--- src/rtl/mem_read_sequencer_pkg.sv ---
// mem_read_sequencer_pkg: FSM encoding and default widths shared with the ROM and display modules.
package mem_read_sequencer_pkg;
  localparam int DEF_ADDR_WIDTH = 7;
  localparam int DEF_DATA_WIDTH = 32;
  typedef enum logic [1:0] {
    S_IDLE    = 2'd0,
    S_WAIT    = 2'd1,
    S_CAPTURE = 2'd2
  } state_t;
endpackage

--- src/rtl/mem_read_sequencer.sv ---
// mem_read_sequencer: steps a ROM read pointer on each enable strobe and holds the fetched word for display.
module mem_read_sequencer
  import mem_read_sequencer_pkg::*;
#(
  parameter int ADDR_WIDTH  = DEF_ADDR_WIDTH,
  parameter int DATA_WIDTH  = DEF_DATA_WIDTH,
  parameter int DEPTH       = 128,
  parameter int ROM_LATENCY = 1
) (
  input  logic                  clk,
  input  logic                  rst_n,
  input  logic                  enable,
  input  logic                  restart,
  output logic [ADDR_WIDTH-1:0] rom_addr,
  output logic                  rom_rd,
  input  logic [DATA_WIDTH-1:0] rom_data,
  output logic [DATA_WIDTH-1:0] data_out,
  output logic [ADDR_WIDTH-1:0] addr_out,
  output logic                  data_valid,
  output logic                  busy,
  output logic                  overrun
);
  state_t state, state_n;
  logic [ADDR_WIDTH-1:0] ptr, addr_q;
  logic [1:0] cnt;
  logic pending, fire;
  assign fire     = state == S_IDLE && (enable || pending) && !restart;
  assign rom_rd   = fire;
  assign rom_addr = fire ? ptr : addr_q;
  assign busy     = state != S_IDLE;
  always_comb begin
    state_n = state;
    case (state)
      S_IDLE:  state_n = fire ? (ROM_LATENCY == 1 ? S_CAPTURE : S_WAIT) : S_IDLE;
      S_WAIT:  state_n = cnt == 2'd1 ? S_CAPTURE : S_WAIT;
      default: state_n = S_IDLE;
    endcase
    if (restart) state_n = S_IDLE;
  end
  always_ff @(posedge clk or negedge rst_n) begin
    if (!rst_n) begin
      state      <= S_IDLE;
      ptr        <= '0;
      addr_q     <= '0;
      cnt        <= '0;
      pending    <= 1'b0;
      data_out   <= '0;
      addr_out   <= '0;
      data_valid <= 1'b0;
      overrun    <= 1'b0;
    end else begin
      state      <= state_n;
      data_valid <= 1'b0;
      if (restart) begin
        ptr     <= '0;
        pending <= 1'b0;
        overrun <= 1'b0;
      end else begin
        if (fire) begin
          addr_q <= ptr;
          cnt    <= 2'(ROM_LATENCY - 1);
        end
        if (state == S_WAIT) cnt <= cnt - 2'd1;
        // A strobe landing on a pending fetch can only be merged once; the next is lost.
        if (state == S_IDLE) begin
          pending <= 1'b0;
          if (enable && pending) overrun <= 1'b1;
        end else if (enable) begin
          if (pending) overrun <= 1'b1;
          else pending <= 1'b1;
        end
        if (state == S_CAPTURE) begin
          data_out   <= rom_data;
          addr_out   <= ptr;
          data_valid <= 1'b1;
          ptr        <= ptr == ADDR_WIDTH'(DEPTH - 1) ? '0 : ptr + 1'b1;
        end
      end
    end
  end
endmodule

--- config.mk ---
export PLATFORM = ihp-sg13g2
export DESIGN_NAME = mem_read_sequencer
export DESIGN_NICKNAME = d
export VERILOG_FILES = /design/src/rtl/mem_read_sequencer_pkg.sv /design/src/rtl/mem_read_sequencer.sv
export SDC_FILE = /design/constraint.sdc
export NUM_CORES = 1
export LEC_CHECK = 0
export BUFFER_PORTS_ARGS = -buffer_cell sg13g2_buf_2
export CORE_MARGIN = 22
export CORE_UTILIZATION = 35
export DETAILED_ROUTE_END_ITERATION = 12
export PLACE_DENSITY = 0.58
export SYNTH_ARGS = -nofsm -noshare
export SYNTH_HDL_FRONTEND = slang
export SYNTH_SLANG_ARGS = --single-unit
--- constraint.sdc ---
create_clock -name clk -period 1.34 [get_ports clk]
set_input_delay 0.335 -clock clk [delete_from_list [all_inputs] [get_ports clk]]
set_output_delay 0.335 -clock clk [all_outputs]
set_load 0.05 [all_outputs]
==> results of run 1 <==
power by group through the flow:
stage | Combinational (mW) | Clock (mW) | Sequential, mW
detailed placement | 0.892 | 0 | 2.82
floorplan | 0.233 | 0 | 3.19
global route | 0.955 | 1.52 | 2.82
CTS | 0.913 | 1.44 | 2.80
finish | 0.900 | 1.41 | 2.80
global placement | 0.894 | 0 | 2.82
worst max-delay path: cells and delay by family, from the launching register on:
kind | cells | cell delay, ns
muxes | 1 | 0.19
buffers and inverters | 3 | 0.28
DFF | 1 | 0.18
and+or+nand+nor | 2 | 0.26
timing repair:
| item | CTS | global route |
|---|---|---|
| pin swaps | 2 | 2 |
| resized for setup | 15 | 2 |
| setup endpoints to repair | 8 | 9 |
| setup buffers | 5 | 4 |
metal layers:
layer | part of all wire, % | up-vias | GRT usage [%]
Metal5 | 0 | - | 0
Metal4 | 0.39 | 0 | 0
Metal3 | 46 | 5 | 7.769
Metal2 | 54 | 750 | 12.04
Metal1 | - | 926 | -
state kept, by name, indices dropped and copies added, names as in the netlist:
| name | flops |
|---|---|
| data_out | 32 |
| addr_out | 7 |
| addr_q | 7 |
| ptr | 7 |
| cnt | 2 |
| state | 2 |
| data_valid | 1 |
| overrun | 1 |
| pending | 1 |
stage by stage:
step	utilization, %	setup WS [ns]	power [mW]
2_1_floorplan	-	0.008945	3.428
3_5_place_dp	41.81	-0.07796	3.714
3_3_place_gp	41.81	-0.06830	3.712
6_report	46.38	-0.2438	5.104
5_1_grt	46.38	-0.3434	5.297
4_1_cts	46.04	-0.2867	5.160
final cells by class:
type	instances	area, µm²
fillers	765	7034
flip-flops and latches	60	2941
multi-input cells	98	1441
repair buffers	128	1270
clock buffers	17	391.9
clock inverters	4	21.77
inverters	3	18.14
kinds of logic (layout without fill, tap and decap cells):
logic type | count (synthesis) | in the layout | share of synthesized area [%]
flip-flops | 60 | 60 | 62.50
multiplexers | 54 | 54 | 21.06
AND/OR/NAND/NOR | 27 | 27 | 5.903
AO/OA/AOI/OAI | 15 | 15 | 3.048
buffers and inverters | 13 | 152 | 6.867
XOR/XNOR | 2 | 2 | 0.6173
path summary, 6_finish.rpt:
kind | from | endpoint | cells past startpoint
worst max-delay path | state[0] | rom_addr[6] | 6
min in group asynchronous | rst_n | data_out[9] | 2
max in group asynchronous | rst_n | ptr[3] | 3
worst min register to register | overrun | overrun | 2
worst max register to register | state[1] | data_out[3] | 6
worst min-delay path | rom_data[16] | data_out[16] | 2
cell usage after synthesis (all sizes together):
| cell | n |
|---|---|
| inv | 3 |
| nand2 | 2 |
| a21o | 2 |
| nor3 | 4 |
| nand2b | 1 |
| xnor2 | 2 |
| nor2 | 7 |
| nand4 | 1 |
| or3 | 6 |
| o21ai | 8 |
| nand3b | 1 |
| nand3 | 1 |
| dfrbpq | 60 |
| a21oi | 5 |
| nor2b | 4 |
| buf | 10 |
| mux2 | 54 |
cell usage in the layout (no fill, tap or decap), drive strengths merged:
cell and n:
a21o 2, a21oi 5, buf 145, dfrbpq 60, inv 7, mux2 54
nand2 2, nand2b 1, nand3 1, nand3b 1, nand4 1, nor2 7
nor2b 4, nor3 4, o21ai 8, or3 6, xnor2 2
==> metrics, run 1 <==
FF-to-FF setup slack 0.22 ns; internal power 3.969 mW; max-slew violation count 0; min cycle time layout 1.584 ns; Placer Congestion 0.5215; Static Leak 484.4 nW; Seq pwr share 54.8%; Critical Path Max Stage Delay 0.19 ns; Antenna Cells 0; post-synth cell types 26; clk buf depth 2; highest-delay cell along the critical path mux2_2; Clk pin slew, worst setup/hold paths 0.03 ns; WHS 0.1946 ns; WP data arrival 1.25 ns; Die Area 25,570 µm²; Finished Cell Area 6084 µm²; share of layout cells above drive strength 1 41.61%; Crit Path Max Fanout 3; skew final 0.002963 ns; setup TNS -1.642 ns; register area share after synthesis 62.50%; Synth area leader dfrbpq_1; global-route wire length before repair 13,130 µm; worst slew pin tran 0.2289 ns; combinational power share 17.6%; I/O pins 86; total routed wirelength 8527 µm; count of max-cap constraint violations 0; DR WL Metal3 3897 µm; Max VDD drop 6.029 mV; die height 159.9 µm; syn_nets 207; placed insts 280; Die X 159.9 µm; core area 13,120 µm²; Psw 1.135 mW; Avg Inst Size Synth 27.50 µm²; Metal2 WL 4596 µm; Remaining Overflow, GRT 0; Final period util 118.2%; CP Capture Type output port; synth warn 1; CTS Buf Count 17; number of global-route vias before repair 1,842; CP required 1.00 ns; DRT iter0 DRCs 54; Final Hold Fails 0; well tap count 0; Syn Inst Count 171; max-fanout violation count 1; CTS Root Cell buf_4; Final WS setup -0.2438 ns; post-synth top area share 62.50%; area grow syn2layout 29.36%; kind of critical path flip-flop to output port; cts hold-fix bufs 0; ANT nets after route 0; IO buf count 85; Via density 5.423; WL per Instance 27.51 µm; initial antenna violation count 0; PwrDens 839.0 nW/µm²; synthesized area 4703 µm²; switching share of power 22.23%; Site Rows 30; Initial Util 35.85%; # setup viols final 8; clock share of power 27.5%; unrepaired setup endpoints after global routing yes; drt drc 0; via count 1,681; critical path, cell by cell nor2_2 -> inv_2 -> nor3_2 -> buf_2 -> mux2_2 -> buf_8; Worst Hold Class input port to flip-flop; crit path launch type flip-flop; non-filler instance count after layout 310; post-place instance area 5485 µm²; pin count of the biggest net entering global routing 17; Area contributors post-synth dfrbpq_1 (63%), mux2_1 (19%), buf_16 (4.8%), mux2_2 (2.5%), or3_1 (1.6%); FF+latch count, synth 60; TritonCTS clock tree built; status finished, violations left; clock sink count 60; failing checks fanout limit, setup timing; Slew headroom 90.87%; NumNets Final 344; GRT Overall Usage 4.828%; worst-skew pair later-pin latency 0.33 ns; WL Metal4 33 µm; Detailed Routing Iterations Pass 1 4; H-tree levels 4; DP HPWL 6616 µm; f_max 631.4 MHz
Note: power is estimated with default switching activity, not from simulation.
==> inputs of run 2 (changes only) <==
Settings changed: CORE_UTILIZATION 35 to 42, PLACE_DENSITY 0.58 to 0.68.
==> run 2 against run 1 <==
Effect of this change: the run still ends with fanout limit, setup timing unresolved; largest power group unchanged; hold slack improved by 0.0012 ns; wire length rose by 2.7%; maximum frequency rose by 3.1%; highest routed layer unchanged; via count is 0.83% lower; sequential share of layout area up 0.85 points; clock-buffer cell count stayed put; cell area is 1.7% lower; largest cell class unchanged.
==> metrics, run 2 (same netlist as run 1, synthesis figures left out) <==
number of global-route vias before repair 1,853; DRT iter0 DRCs 58; max reg flops 32; share of layout cells above drive strength 1 41.64%; status finished, violations left; Antenna Cells 0; Finished Cell Area 5982 µm²; Final period util 114.6%; Psw 1.131 mW; clock sink count 60; H-tree levels 4; Die Area 22,440 µm²; # setup viols final 8; via count 1,667; post-place instance area 5431 µm²; Slew headroom 90.82%; combinational power share 17.6%; die height 149.8 µm; total routed wirelength 8756 µm; core area 10,780 µm²; Site Rows 27; Die X 149.8 µm; well tap count 0; internal power 3.956 mW; NumNets Final 339; pin count of the biggest net entering global routing 17; Final Util 55.51%; initial antenna violation count 0; Filler cells 575; Placer Congestion 0.5517; max-fanout violation count 1; Static Leak 343.0 nW; failing checks fanout limit, setup timing; Most flops, register data_out; CTS Buf Count 17; worst-skew pair later-pin latency 0.33 ns; WL per Instance 28.71 µm; drt drc 0; sequential cell area 2943 µm²; switching share of power 22.24%; clock share of power 27.4%; Crit Path Max Fanout 3; TritonCTS clock tree built; Via density 5.466; crit path launch type flip-flop; DP HPWL 6871 µm; I/O pins 86; Clk pin slew, worst setup/hold paths 0.03 ns; global-route wire length before repair 13,000 µm; skew final 0.001647 ns; multi-input logic area 1441 µm²; Initial Util 43.64%; Remaining Overflow, GRT 0; pre-CTS setup slack -0.05807 ns; CP Capture Type output port; Final WS setup -0.1956 ns; CTS Root Cell buf_4; IO buf count 85; Detailed Routing Iterations Pass 1 4; kind of critical path flip-flop to output port; leading cell types in the layout, fill and taps excluded buf_2 (86), dfrbpq_1 (58), mux2_1 (48); WP data arrival 1.20 ns; Worst Hold Class input port to flip-flop; commonest non-fill, non-tap cell in the layout buf_2; CP required 1.00 ns; GRT Overall Usage 5.547%; Seq pwr share 55.0%; clk buf depth 2; min cycle time layout 1.536 ns; unrepaired setup endpoints after global routing yes; max-slew violation count 0; ANT nets after route 0; f_max 651.2 MHz; count of max-cap constraint violations 0; Max VDD drop 6.304 mV; PwrDens 850.4 nW/µm²; Final Hold Fails 0; area grow syn2layout 27.20%; worst slew pin tran 0.2302 ns
==> run 2: path summary, 6_finish.rpt <==
path                        startpoint            to  slack (ns)  cells after the start
setup / recovery              state[0]   rom_addr[6]       -0.20                      6
hold / removal             rom_data[0]   data_out[0]        0.20                      2
setup reg to reg              state[1]   data_out[7]        0.22                      6
hold reg to reg                overrun       overrun        0.28                      2
max in group asynchronous        rst_n     addr_q[5]        0.67                      3
min in group asynchronous        rst_n  data_out[25]        0.24                      1
==> run 2: worst max-delay path, stage by stage (launching register included) <==
cell      delay (ns)
dfrbpq_2        0.19
nor2_2          0.08
inv_2           0.04
nor3_2          0.16
buf_2           0.13
mux2_2          0.18
buf_8           0.10
==> run 2: stage by stage <==
step / total power [mW] / hold slack, ns / std cells / TNS (ns)
detailed placement: 3.717 / 0.2775 / 277 / -0.3089
global placement: 3.712 / 0.2738 / 277 / -0.08222
global route: 5.265 / 0.1642 / 305 / -2.180
finish: 5.087 / 0.1958 / 305 / -1.439
floorplan: 3.428 / 0.2975 / 171 / 0
CTS: 5.137 / 0.1782 / 303 / -1.751
==> run 2: final cells by class <==
class	instances	share of cell area (%)
clock buffers	17	6.551
clock inverters	4	0.3640
inverters	3	0.3033
multi-input cells	98	24.08
flip-flops and latches	60	49.20
repair buffers	123	19.50
==> run 2: power by group through the flow <==
| stage | sequential (mW) | clock [mW] | combinational, mW |
|---|---|---|---|
| global placement | 2.82 | 0 | 0.892 |
| CTS | 2.80 | 1.42 | 0.908 |
| floorplan | 3.19 | 0 | 0.233 |
| global route | 2.82 | 1.50 | 0.940 |
| finish | 2.80 | 1.39 | 0.896 |
| detailed placement | 2.82 | 0 | 0.893 |
==> run 2: routing by layer <==
layer,vias to the layer above,share of wire [%],global-route usage [%],wire length [µm]
Metal2,734,54,13.78,4753
Metal3,11,45,8.995,3937
Metal5,-,0,0,0
Metal4,0,0.74,0,65
Metal1,922,-,-,-
==> run 2: timing repair <==
item	CTS	global route
hold buffers	0	0
hold endpoints to repair	0	0
setup buffers	5	2
endpoints found under the setup margin	8	8
pin swaps	2	2
gates resized for setup	15	1
==> inputs of run 3 (changes only) <==
Settings changed: CORE_UTILIZATION 42 to 51, PLACE_DENSITY 0.68 to 0.81.
==> run 3 against run 2 <==
Effect of this change: the run still ends with fanout limit, setup timing unresolved; total power rose by 1.1%; register-to-register slack about the same; sequential share of layout area decreased by 0.79 points; combinational power grew 3.2%; via count rose by 4.3%.
==> metrics, run 3 (same netlist as run 1, synthesis figures left out) <==
status finished, violations left; failing checks fanout limit, setup timing; DRT iter0 DRCs 59; CP required 1.00 ns; GRT Overall Usage 6.764%; Final WS setup -0.1845 ns; CTS Root Cell buf_4; Crit Path Max Fanout 8; total routed wirelength 9178 µm; initial antenna violation count 0; core area 9027 µm²; pin count of the biggest net entering global routing 17; Finished Cell Area 6080 µm²; CP Capture Type output port; unrepaired setup endpoints after global routing yes; CTS Buf Count 17; cts hold-fix bufs 0; H-tree levels 4; IO buf count 85; number of global-route vias before repair 1,938; WL per Instance 30.09 µm; DR WL Metal3 3710 µm; WL Metal4 47 µm; leading cell types in the layout, fill and taps excluded buf_2 (80), dfrbpq_1 (58), mux2_1 (48); Final period util 113.8%; max reg flops 32; max-fanout violation count 1; via count 1,739; Die Area 19,610 µm²; clock sink count 60; post-place instance area 5429 µm²; ANT nets after route 0; Static Leak 236.6 nW; Die X 140.0 µm; PwrDens 845.8 nW/µm²; max-slew violation count 0; min cycle time layout 1.525 ns; share of layout cells above drive strength 1 40.98%; skew final 0.002813 ns; Via density 5.702; DP HPWL 7034 µm; Slew headroom 88.60%; # setup viols final 8; Max VDD drop 5.251 mV; drt drc 0; Remaining Overflow, GRT 0; Detailed Routing Iterations Pass 1 4; Most flops, register data_out; area grow syn2layout 29.28%; top layer used by detailed routing Metal4; Metal2 WL 5421 µm; WP data arrival 1.19 ns; Initial Util 52.10%; Site Rows 25; Worst Hold Class input port to flip-flop; worst-skew pair later-pin latency 0.33 ns; global-route wire length before repair 14,010 µm; crit path launch type flip-flop; WHS 0.1938 ns; Final Hold Fails 0; setup TNS -1.275 ns; count of max-cap constraint violations 0; I/O pins 86; commonest non-fill, non-tap cell in the layout buf_2; Clk pin slew, worst setup/hold paths 0.03 ns; clk buf depth 2; well tap count 0; f_max 655.9 MHz; Placer Congestion 0.5886; kind of critical path flip-flop to output port; die height 140.0 µm; worst slew pin tran 0.2860 ns; TritonCTS clock tree built; NumNets Final 339; Antenna Cells 0
## run 3: critical path, stage by stage (launching register included)
cell      delay, ns
dfrbpq_2       0.19
nor2_2         0.07
inv_2          0.04
nor3_2         0.15
buf_8          0.13
mux2_2         0.18
buf_8          0.09
## run 3: report_power, final
part	switching [mW]	internal [mW]	total [mW]
Sequential	0.0813	2.73	2.81
Combinational	0.582	0.342	0.925
Clock	0.504	0.906	1.41
## run 3: path summary, 6_finish.rpt
kind                         startpoint           end  slack (ns)  cells past startpoint
setup / recovery               state[0]   rom_addr[6]       -0.18                      6
hold / removal             rom_data[18]  data_out[18]        0.19                      2
setup reg to reg               state[1]  data_out[14]        0.23                      6
hold reg to reg                 overrun       overrun        0.30                      2
max in group asynchronous         rst_n     addr_q[1]        0.72                      3
min in group asynchronous         rst_n  data_out[29]        0.24                      1
## run 3: what timing repair did
| action | CTS | global route |
|---|---|---|
| endpoints found under the setup margin | 8 | 8 |
| gates resized for setup | 20 | 2 |
| pin swaps | 2 | 2 |
| setup buffers | 6 | 6 |
## run 3: metrics by stage
step	cells	worst slack, ns	util [%]	power, mW
after floorplan	171	0.008945	-	3.428
after global placement	273	0.003214	60.14	3.705
after detailed placement	273	-0.003803	60.14	3.723
after CTS	300	-0.1963	67.04	5.172
after global routing	305	-0.2437	67.36	5.302
final	305	-0.1845	67.36	5.143
## run 3: layout make-up
cell class	instances	area (µm²)
fillers	412	2947
flip-flops and latches	60	2943
multi-input cells	98	1441
repair buffers	123	1265
clock buffers	17	391.9
clock inverters	4	21.77
inverters	3	18.14
## run 3: layer usage
metal | global-route usage, % | vias to the layer above
Metal1 | - | 924
Metal2 | 18.02 | 807
Metal3 | 10.03 | 8
Metal4 | 0 | 0
Metal5 | 0 | -
